==> src/rtl/shift_add_mul_ctrl_if.sv <==
// Request/response bundle between a multiply request source and the
// shift-and-add sequencing controller.
interface shift_add_mul_ctrl_if #(
    parameter int WIDTH = 16
);
    logic                   start;
    logic                   abort;
    logic [WIDTH-1:0]       multiplicand;
    logic [WIDTH-1:0]       multiplier;
    logic                   busy;
    logic                   done;
    logic [2*WIDTH-1:0]     product;

    // Request source drives operands and control, observes status/result
    modport master (
        output start, abort, multiplicand, multiplier,
        input  busy, done, product
    );

    // Controller consumes the request, publishes status/result
    modport slave (
        input  start, abort, multiplicand, multiplier,
        output busy, done, product
    );
endinterface

==> src/rtl/shift_add_mul_ctrl.sv <==
// Sequential shift-and-add multiplier controller: one conditional add plus
// right shift of {C,A,Q} per clock, WIDTH iterations, registered product.
module shift_add_mul_ctrl #(
    parameter int WIDTH = 16
) (
    input  logic                 clk,
    input  logic                 rst_n,
    shift_add_mul_ctrl_if.slave  bus
);
    localparam int CW = (WIDTH > 1) ? $clog2(WIDTH) : 1;
    localparam logic [CW-1:0] LAST = CW'(WIDTH - 1);

    typedef enum logic [1:0] {
        S_IDLE = 2'd0,
        S_RUN  = 2'd1,
        S_DONE = 2'd2
    } state_t;

    state_t               state_q, state_d;
    logic [WIDTH-1:0]     a_q, a_d;
    logic [WIDTH-1:0]     q_q, q_d;
    logic [WIDTH-1:0]     m_q, m_d;
    logic                 c_q, c_d;
    logic [CW-1:0]        cnt_q, cnt_d;
    logic [2*WIDTH-1:0]   prod_q, prod_d;
    logic                 busy_q, busy_d;
    logic                 done_q, done_d;
    logic [WIDTH:0]       sum;

    // Next-state and datapath: capture on accept, add/shift in RUN, publish on last step
    always_comb begin
        state_d = state_q;
        a_d     = a_q;
        q_d     = q_q;
        m_d     = m_q;
        c_d     = c_q;
        cnt_d   = cnt_q;
        prod_d  = prod_q;
        busy_d  = busy_q;
        done_d  = done_q;
        // Full WIDTH+1-bit add so the carry out of A lands in the shifted A
        sum     = {c_q, a_q} + (q_q[0] ? {1'b0, m_q} : {(WIDTH+1){1'b0}});

        case (state_q)
            S_IDLE: begin
                if (bus.start && !bus.abort) begin
                    m_d     = bus.multiplicand;
                    q_d     = bus.multiplier;
                    a_d     = '0;
                    c_d     = 1'b0;
                    cnt_d   = '0;
                    state_d = S_RUN;
                    busy_d  = 1'b1;
                end
            end
            S_RUN: begin
                if (bus.abort) begin
                    // Cancel wins even over the final iteration: product untouched
                    state_d = S_IDLE;
                    busy_d  = 1'b0;
                end else begin
                    a_d   = sum[WIDTH:1];
                    q_d   = {sum[0], q_q[WIDTH-1:1]};
                    c_d   = 1'b0;
                    cnt_d = cnt_q + 1'b1;
                    if (cnt_q == LAST) begin
                        prod_d  = {sum[WIDTH:1], sum[0], q_q[WIDTH-1:1]};
                        state_d = S_DONE;
                        busy_d  = 1'b0;
                        done_d  = 1'b1;
                    end
                end
            end
            S_DONE: begin
                state_d = S_IDLE;
                done_d  = 1'b0;
            end
            default: begin
                state_d = S_IDLE;
                busy_d  = 1'b0;
                done_d  = 1'b0;
            end
        endcase
    end

    // State registers with synchronous active-low reset
    always_ff @(posedge clk) begin
        if (!rst_n) begin
            state_q <= S_IDLE;
            a_q     <= '0;
            q_q     <= '0;
            m_q     <= '0;
            c_q     <= 1'b0;
            cnt_q   <= '0;
            prod_q  <= '0;
            busy_q  <= 1'b0;
            done_q  <= 1'b0;
        end else begin
            state_q <= state_d;
            a_q     <= a_d;
            q_q     <= q_d;
            m_q     <= m_d;
            c_q     <= c_d;
            cnt_q   <= cnt_d;
            prod_q  <= prod_d;
            busy_q  <= busy_d;
            done_q  <= done_d;
        end
    end

    assign bus.busy    = busy_q;
    assign bus.done    = done_q;
    assign bus.product = prod_q;
endmodule

==> src/flat_wrapper.sv <==
// flat-port wrapper written by rule: the top's interface ports become plain ports
module shift_add_mul_ctrl_flat 
#(
    parameter int WIDTH = 16
)
  (clk, rst_n, bus_start, bus_abort, bus_multiplicand, bus_multiplier, bus_busy, bus_done, bus_product);
  shift_add_mul_ctrl_if #(.WIDTH(WIDTH)) bus_i ();
  input  logic clk;
  input  logic rst_n;
  input wire logic [$bits(bus_i.start)-1:0] bus_start;
  input wire logic [$bits(bus_i.abort)-1:0] bus_abort;
  input wire logic [$bits(bus_i.multiplicand)-1:0] bus_multiplicand;
  input wire logic [$bits(bus_i.multiplier)-1:0] bus_multiplier;
  output wire logic [$bits(bus_i.busy)-1:0] bus_busy;
  output wire logic [$bits(bus_i.done)-1:0] bus_done;
  output wire logic [$bits(bus_i.product)-1:0] bus_product;
  assign bus_i.start = bus_start;
  assign bus_i.abort = bus_abort;
  assign bus_i.multiplicand = bus_multiplicand;
  assign bus_i.multiplier = bus_multiplier;
  assign bus_busy = bus_i.busy;
  assign bus_done = bus_i.done;
  assign bus_product = bus_i.product;
  shift_add_mul_ctrl #(.WIDTH(WIDTH)) u_core (.clk(clk), .rst_n(rst_n), .bus(bus_i));
endmodule
==> config.mk <==
export PLATFORM = ihp-sg13g2
export DESIGN_NAME = shift_add_mul_ctrl_flat
export DESIGN_NICKNAME = d
export VERILOG_FILES = /design/src/rtl/shift_add_mul_ctrl_if.sv /design/src/rtl/shift_add_mul_ctrl.sv /design/src/flat_wrapper.sv
export SDC_FILE = /design/constraint.sdc
export NUM_CORES = 1
export LEC_CHECK = 0
export BUFFER_PORTS_ARGS = -buffer_cell sg13g2_buf_2
export CAP_MARGIN = 5
export CORE_ASPECT_RATIO = 1.5
export CORE_MARGIN = 20
export CORE_UTILIZATION = 45
export DETAILED_ROUTE_END_ITERATION = 6
export GPL_TIMING_DRIVEN = 0
export PLACE_DENSITY = 0.65
export SYNTH_ARGS = -nofsm -noshare
export SYNTH_HDL_FRONTEND = slang
export SYNTH_SLANG_ARGS = --single-unit
export TNS_END_PERCENT = 5
==> constraint.sdc <==
create_clock -name clk -period 2.4 [get_ports clk]
set_clock_uncertainty 0.15 [all_clocks]
set_input_delay 0.6 -clock clk [delete_from_list [all_inputs] [get_ports clk]]
set_output_delay 0.6 -clock clk [all_outputs]
set_load 0.01 [all_outputs]
==> flow_summary.yaml, run 1 <==
sta:
  setup_slack_ns: 0.103
  drv_fanout: 1
  drv_slew: 0
  holdWs_ns: 0.148
  hold_violations: 0
  slew_headroom_pct: 88.0
  fin_crit_sh_pct: 95.7
  fmax_mhz: 435
  setup_viol: 0
  rsz0062_at_grt: "yes"
  worstMarginPinSlew_ns: 0.301
  fin_setup_tns_ns: 0
  min_period_ns: 2.30
critical_path:
  crit_required_ns: 2.42
  setup.worst_path.start_class: "register"
  cp-end-kind: "register"
  path_max_fanout: 8
  crit_arrival_ns: 2.31
  path_class: "reg -> reg"
routing:
  dr.pass1.iters: 5
  ant_nets: 0
  drt_iter0_drc: 287
  via_per_inst: 5.86
  routedWlPerCell_um: 25.6
  wl_mm: 22.7
  vias: 5182
  drc: 0
cts:
  ctsLongestPathBuffers: 2
  cts_made_buffers: 17
  htree_levels: 4
  cts_root_buffer: "buf_8"
  clk_latency_ns: 0.30
  post-cts-setup-buffers: 0
  path_clk_slew_ns: 0.03
  cts_tree: "done"
  clock-sinks: 88
cells_and_area:
  layoutNonFillerInstCount: 884
  final_util_pct: 56.9
  num_antenna_cells: 0
  final_common_cell: "nand2_1"
  design_area_um2: 12100
  drive_above_1_share_pct: 12.6
  area_growth_pct: 23.9
  final_cell_mix: "nand2_1, dfrbpq_1, tiehi"
  final_net_count: 914
logic_synthesis:
  synth_seq_cells: 88
  yosys_warnings: 1
  synth_top_area_share_pct: 44.1
  ys_seq_area_share_pct: 44.1
  syn_inst: 663
  ys.flop_type: "dfrbpq_1"
  synth_area_um2: 9780
  synth_cell_types: 36
  syn_avg_cell_area_um2: 14.8
  synth.area.top_cells: "dfrbpq_1, nand2_1, a21oi_1"
  synth_top_cell_by_area: "dfrbpq_1"
place:
  hpwlAfterDp_mm: 18.3
  gp_congestion: 0.531
  dpl_worst_slack_ns: 0.0551
  place_inst: 859
  io_buffers: 68
  placed_cell_area_um2: 11300
worst_hold_path:
  hp-class: "reg -> reg"
grt:
  grt_pass1_wl_mm: 34.7
  first_global_vias: 5100
  grt_max_degree: 17
  grt_usage_pct: 8.77
  antenna_found_initial: 0
  grt-ovfl-total: 0
floorplan:
  ios: 70
  num_rows: 47
  fp.dieH_um: 221
  coreArea_um2: 21300
  die_area_um2: 35400
  die_w_um: 160
  start_util_pct: 45.9
  n_tap_cell: 0
pwr:
  leakage_nw: 633
  ir_drop_uv: 6270
  p_total_mw: 3.74
  power_density_nw_per_um2: 309
run:
  cap_viol_max_count: 0
outcome:
  violations: "max-fanout violations"
  outcome: "finished with violations"
[routing by layer]
layer,wire length [µm],GRT usage [%],vias to the layer above
Metal1,-,-,2663
Metal2,12300,23.6,2336
Metal3,8930,12.2,183
Metal4,1410,0.906,0
Metal5,0,0,-
[where the power goes]
| group | internal (mW) | switching [mW] |
|---|---|---|
| Sequential | 2.02 | 0.0149 |
| Clock | 1.01 | 0.473 |
| Combinational | 0.0874 | 0.133 |
[logic make-up (layout without fill, tap and decap cells)]
group,count (synthesis),after routing,synth area share [%]
buffers and inverters,78,212,7.33
XOR/XNOR,27,27,4.01
other,1,88,0.0742
AO/OA/AOI/OAI,151,151,15.1
flip-flops,88,88,44.1
AND/OR/NAND/NOR,298,298,25.7
multiplexers,20,20,3.73
[repair_timing]
item                                    in CTS  in global routing
hold buffers                                 0                  0
resized for setup                            0                  2
endpoints found under the setup margin       0                 12
[synthesized netlist by cell type, types with 11 or more instances]
cell type	n
nand2b_1	12
xor2_1	17
nand2_1	101
buf_1	48
a22oi_1	11
and2_1	36
nor2_1	57
or2_1	16
mux2_1	19
inv_1	12
nand3_1	31
a21oi_1	79
dfrbpq_1	88
nand4_1	16
o21ai_1	43
[worst max-delay path, stage by stage, from the launching register on]
cell,delay (ns)
dfrbpq_1,0.18
buf_4,0.10
buf_1,0.21
buf_4,0.17
buf_1,0.18
nand4_1,0.27
o21ai_1,0.33
a221oi_1,0.17
mux2_2,0.21
xor2_1,0.11
o21ai_1,0.10
[flip-flops by register name (all words and copies together) (netlist names)]
name	count
u_core.q_q	16
u_core.cnt_q	4
u_core.bus.product	32
u_core.state_q	2
u_core.bus.done	1
u_core.a_q	16
u_core.bus.busy	1
u_core.m_q	16
[worst paths after layout]
check                    startpoint  cells past startpoint  slack [ns]                endpoint
max                   u_core.q_q[0]                     10        0.10  u_core.bus.product[26]
min          u_core.bus.product[14]                      2        0.15  u_core.bus.product[14]
max reg2reg           u_core.q_q[0]                     10        0.10  u_core.bus.product[26]
min reg2reg  u_core.bus.product[14]                      2        0.15  u_core.bus.product[14]
[cell type report]
type	count	area [µm²]
clock inverter	8	43.5
fill	1229	9200
inverter	13	72.6
clock buffer	17	749
multi-input combinational	496	4750
timing repair buffer	109	918
buffer	65	644
tie	88	639
sequential	88	4310
No activity file was read; power rests on OpenSTA's default activity.
==> run 2, diff against run 1 <==
--- a/config.mk
+++ b/config.mk
@@ -5,6 +5,7 @@
 export SDC_FILE = /design/constraint.sdc
 export NUM_CORES = 1
 export LEC_CHECK = 0
+export ABC_AREA = 1
 export BUFFER_PORTS_ARGS = -buffer_cell sg13g2_buf_2
 export CAP_MARGIN = 5
 export CORE_ASPECT_RATIO = 1.5
@@ -12,7 +13,7 @@
 export CORE_UTILIZATION = 45
 export DETAILED_ROUTE_END_ITERATION = 6
 export GPL_TIMING_DRIVEN = 0
-export PLACE_DENSITY = 0.65
+export PLACE_DENSITY = 0.66
 export SYNTH_ARGS = -nofsm -noshare
 export SYNTH_HDL_FRONTEND = slang
 export SYNTH_SLANG_ARGS = --single-unit
==> run 2 against run 1 <==
Net effect:
- the run still ends with max-fanout violations unresolved
- setup slack improved by 0.057 ns
- flip-flop and latch count stayed put
- critical path type unchanged
- sequential share of layout area increased by 5.3 points
- critical endpoint is now u_core.bus.product[31]
- global-route usage down 0.62 points
- register-to-register slack gained 0.06 ns
- combinational power fell by 12%
- fmax is 2.6% higher
- non-clock buffer count decreased by 40
- sequential power hardly changed
- clock-buffer cell count stayed put
- largest cell class is now registers
==> flow_summary.yaml, run 2 <==
cells_and_area:
  drive_above_1_share_pct: 16.9
  ff_latch_area_um2: 4310
  final_common_cell: "a21oi_1"
  largest_register_ffs: 32
  num_antenna_cells: 0
  final_cell_mix: "a21oi_1, tiehi, dfrbpq_1"
  multi_input_area_um2: 3220
  layoutNonFillerInstCount: 753
  fill_cells: 1019
  area_growth_pct: 28.2
  final_net_count: 783
sta:
  fmax_mhz: 447
  worstMarginPinSlew_ns: 0.278
  fin_crit_sh_pct: 93.3
  min_period_ns: 2.24
  rsz0062_at_grt: "no"
  drv_slew: 0
  holdWs_ns: 0.146
  setup_viol: 0
  drv_fanout: 1
  hold_violations: 0
  slew_headroom_pct: 88.9
cts:
  path_clk_slew_ns: 0.03
  ctsLongestPathBuffers: 2
  postCtsHoldBufs: 0
  htree_levels: 4
  clock-sinks: 88
  cts_root_buffer: "buf_8"
  cts_made_buffers: 17
  clk_latency_ns: 0.29
  cts_tree: "done"
outcome:
  outcome: "finished with violations"
  violations: "max-fanout violations"
floorplan:
  fp.dieH_um: 206
  die_area_um2: 31000
  coreArea_um2: 17900
  ios: 70
  n_tap_cell: 0
  num_rows: 43
  start_util_pct: 46.1
  die_w_um: 150
logic_synthesis:
  yosys_warnings: 1
  synth_seq_cells: 88
  synth_cell_types: 27
  syn_inst: 539
  syn_avg_cell_area_um2: 15.3
  synth_top_area_share_pct: 52.3
  ys_seq_area_share_pct: 52.3
  synth_area_um2: 8240
  synth_top_cell_by_area: "dfrbpq_1"
  ys.flop_type: "dfrbpq_1"
  synth.area.top_cells: "dfrbpq_1, a21oi_1, o21ai_1"
  synth.most_common_cell: "a21oi_1"
  ys_top_cells_by_count: "a21oi_1, dfrbpq_1, o21ai_1"
grt:
  grt-ovfl-total: 0
  grt_max_degree: 17
  first_global_vias: 4176
  grt_usage_pct: 8.15
  antenna_found_initial: 0
  grt_pass1_wl_mm: 27.5
routing:
  drt_iter0_drc: 258
  wl_metal4_mm: 1.28
  dr.pass1.iters: 4
  via_per_inst: 5.47
  metal3_length_mm: 7.16
  drc: 0
  vias: 4121
  ant_nets: 0
  routedWlPerCell_um: 23.9
  wl_metal2_mm: 9.52
  wl_mm: 18.0
worst_hold_path:
  hp-class: "reg -> reg"
run:
  cap_viol_max_count: 0
critical_path:
  setup.worst_path.start_class: "register"
  crit_required_ns: 2.42
  crit_arrival_ns: 2.25
  path_class: "reg -> reg"
  path_max_fanout: 8
  cp-end-kind: "register"
place:
  place_inst: 725
  hpwlAfterDp_mm: 14.6
  io_buffers: 68
  gp_congestion: 0.525
pwr:
  leakage_nw: 506
  power_density_nw_per_um2: 352
  ir_drop_uv: 4450
  p_total_mw: 3.71
[run 2: cell types whose count changed after synthesis, sizes merged, moves of 9 or more]
cell	previous run	this run
xor2	17	5
a22oi	11	0
nand4	16	0
nand3	31	21
or2	16	2
mux2	20	0
inv	13	59
o21ai	43	66
buf	65	32
nand2	103	81
nor2	57	34
and2	36	3
a221oi	9	0
a21oi	80	110
[run 2: critical path, cell delays in order (launching register included)]
cell,delay (ns)
dfrbpq_2,0.20
buf_16,0.07
buf_4,0.10
buf_8,0.08
buf_4,0.11
inv_2,0.06
buf_4,0.09
buf_4,0.10
o21ai_1,0.16
nand2_2,0.09
nor2_2,0.08
nand2_2,0.06
nand2_2,0.04
nand2b_2,0.06
nand2_2,0.04
nand3_1,0.10
nand2_2,0.06
nand3_1,0.09
nand2_2,0.06
nand2_2,0.07
nand2_2,0.04
nand3_1,0.11
a21oi_2,0.08
[run 2: through the flow]
step	TNS, ns	util [%]	setup WS, ns	cell area, µm²
2_1_floorplan	0	-	0.485	8870
3_3_place_gp	0	53.1	0.313	9490
3_5_place_dp	-1.84	54.4	-0.254	9710
4_1_cts	0	58.9	0.0460	10500
5_1_grt	0	59.1	0.00688	10600
6_report	0	59.1	0.161	10600
[run 2: cells by family after synthesis]
group | share of synthesized area (%)
xor+xnor | 1.94
simple gates | 17.5
compound gates | 19.5
buf+inv | 8.61
flops | 52.3
other cells | 0.0881
[run 2: report_power, final]
group | switching (mW) | internal, mW | total (mW)
sequential | 0.0155 | 2.04 | 2.05
clock | 0.458 | 1.01 | 1.46
combinational | 0.125 | 0.0690 | 0.194
total | 0.598 | 3.11 | 3.71
[run 2: area by class of cell]
cell class	instances	share of cell area (%)
Clock inverter	8	0.412
Multi-Input combinational cell	359	30.5
Tie cell	88	6.05
Buffer	32	3.62
Clock buffer	17	7.09
Inverter	59	3.11
Sequential cell	88	40.8
Timing Repair Buffer	102	8.38
[run 2: worst paths after layout]
kind	from	endpoint	slack [ns]	cells after the start
max	u_core.q_q[0]	u_core.bus.product[31]	0.16	22
min reg2reg	u_core.bus.product[28]	u_core.bus.product[28]	0.15	2
max reg2reg	u_core.q_q[0]	u_core.bus.product[31]	0.16	22
min	u_core.bus.product[28]	u_core.bus.product[28]	0.15	2
[run 2: repair_timing]
item | 4_1_cts | 5_1_grt
setup buffers | 1 | 2
pin swaps | 1 | 3
gates resized for setup | 4 | 7
hold endpoints to repair | 0 | 0
endpoints found under the setup margin | 12 | 9
[run 2: layer usage]
layer | track usage [%] | part of all wire (%)
Metal2 | 21.7 | 53
Metal3 | 11.8 | 40
Metal4 | 0.147 | 7.1
Metal5 | 0 | 0.072
==> run 3, diff against run 2 <==
--- a/config.mk
+++ b/config.mk
@@ -9,7 +9,6 @@
 export BUFFER_PORTS_ARGS = -buffer_cell sg13g2_buf_2
 export CAP_MARGIN = 5
 export CORE_ASPECT_RATIO = 1.5
-export CORE_MARGIN = 20
 export CORE_UTILIZATION = 45
 export DETAILED_ROUTE_END_ITERATION = 6
 export GPL_TIMING_DRIVEN = 0
==> run 3 against run 2 <==
Net effect:
- the flow still finishes with violations (max-fanout violations)
- wire length fell by 2.5%
- utilization fell by 0.051 points
- final area is essentially flat
- combinational power about the same
- first-iteration DRC count is 5.0% lower
- via count shrank 0.92%
- sequential share of layout area is essentially flat
- critical path depth stayed put
- flip-flop and latch count unchanged
- highest routed layer is now Metal4
==> flow_summary.yaml, run 3 (synthesis gave the netlist of run 2 again) <==
outcome:
  outcome: "finished with violations"
  violations: "max-fanout violations"
routing:
  vias: 4083
  drc: 0
  wl_mm: 17.5
  routedWlPerCell_um: 23.3
  via_per_inst: 5.42
  dr.pass1.iters: 4
  drt_iter0_drc: 245
  ant_nets: 0
grt:
  grt_max_degree: 17
  use_metal3_pct: 12.0
  grt-ovfl-total: 0
  first_global_vias: 4169
  busiest_layer: "Metal2"
  antenna_found_initial: 0
  grt_util_metal4_pct: 0.243
  grt_pass1_wl_mm: 27.5
  grt_usage_pct: 8.60
  grt_use_metal2_pct: 23.9
sta:
  drv_fanout: 1
  slew_headroom_pct: 85.9
  fmax_mhz: 446
  holdWs_ns: 0.149
  worstMarginPinSlew_ns: 0.354
  fin_crit_sh_pct: 93.5
  drv_slew: 0
  setup_slack_ns: 0.156
  hold_violations: 0
  min_period_ns: 2.24
  setup_viol: 0
  fin_setup_tns_ns: 0
critical_path:
  path_max_fanout: 8
  crit_arrival_ns: 2.26
  reg2regPathDepth: 22
  crit_required_ns: 2.41
  path_class: "reg -> reg"
  worst_path_largest_cell_delay_ns: 0.20
  cp-end-kind: "register"
  cpMaxStageDelayCell: "dfrbpq_2"
  path_buf_inv: 7
  path_depth: 22
  path_cells: "buf_16 -> buf_4 -> buf_8 -> buf_4 -> inv_2 -> buf_4 -> buf_2 -> o21ai_1 -> nand2_1 -> nor2_1 -> nand2_2 -> nand2_2 -> nand2b_2 -> nand2_2 -> nand3_1 -> nand2_2 -> nand3_1 -> nand2_2 -> nand2_2 -> nand2_2 -> nand3_1 -> a21oi_2"
  setup.worst_path.start_class: "register"
  cp_common_cell: "nand2_2"
  crit_family: "simple AND/OR/NAND/NOR gates"
run:
  cap_viol_max_count: 0
cells_and_area:
  ff_latch_area_um2: 4310
  final_cell_mix: "a21oi_1, tiehi, dfrbpq_1"
  design_area_um2: 10600
  drive_above_1_share_pct: 16.7
  largest_register_ffs: 32
  final_net_count: 783
  fill_cells: 1003
  area_growth_pct: 28.1
  layoutNonFillerInstCount: 753
  num_antenna_cells: 0
  final_util_pct: 59.1
  final_common_cell: "a21oi_1"
  multi_input_area_um2: 3220
pwr:
  leakage_nw: 509
  ir_drop_uv: 6890
  power_density_nw_per_um2: 352
  p_total_mw: 3.72
cts:
  cts_root_buffer: "buf_8"
  clock-sinks: 88
  htree_levels: 4
  cts_tree: "done"
  postCtsHoldBufs: 0
  clk_latency_ns: 0.30
  path_clk_slew_ns: 0.03
  cts_made_buffers: 17
  ctsLongestPathBuffers: 2
floorplan:
  num_rows: 43
  start_util_pct: 46.1
  fp.dieH_um: 201
  n_tap_cell: 0
  die_area_um2: 29200
  coreArea_um2: 17900
  die_w_um: 145
  ios: 70
place:
  hpwlAfterDp_mm: 14.1
  place_inst: 725
  dpl_worst_slack_ns: -0.240
  io_buffers: 68
  gp_congestion: 0.521
  placed_cell_area_um2: 9710
worst_hold_path:
  hp-class: "reg -> reg"
  holdPathStages: 2
run 3: layout make-up:
cell class | instances | share of cell area (%)
clock buffer | 17 | 7.10
buffer | 32 | 3.63
sequential | 88 | 40.9
timing repair buffer | 102 | 8.34
inverter | 59 | 3.11
clock inverter | 8 | 0.413
multi-input combinational | 359 | 30.5
tie | 88 | 6.05
run 3: layer usage:
layer / vias to the layer above / wire length (µm)
Metal1: 2185 / -
Metal5: - / 0
Metal4: 0 / 669
Metal2: 1821 / 9810
Metal3: 77 / 7030
run 3: power breakdown:
part | total (mW) | internal (mW) | switching (mW)
sequential | 2.06 | 2.04 | 0.0160
clock | 1.47 | 1.01 | 0.464
combinational | 0.192 | 0.0684 | 0.123
total | 3.72 | 3.11 | 0.603
run 3: worst min-delay path, stage by stage (launching register included):
cell      delay [ns]
dfrbpq_1        0.17
nand2_1         0.04
a21oi_1         0.05
run 3: final timing paths:
kind                                  to  slack, ns                   start
setup reg to reg          u_core.a_q[15]       0.16           u_core.q_q[0]
hold reg to reg   u_core.bus.product[20]       0.15  u_core.bus.product[20]
setup / recovery          u_core.a_q[15]       0.16           u_core.q_q[0]
hold / removal    u_core.bus.product[20]       0.15  u_core.bus.product[20]
run 3: repair_timing:
action,4_1_cts,5_1_grt
cloned,0,0
pin swaps,1,5
setup endpoints to repair,12,9
resized for setup,4,5
setup buffers,1,2
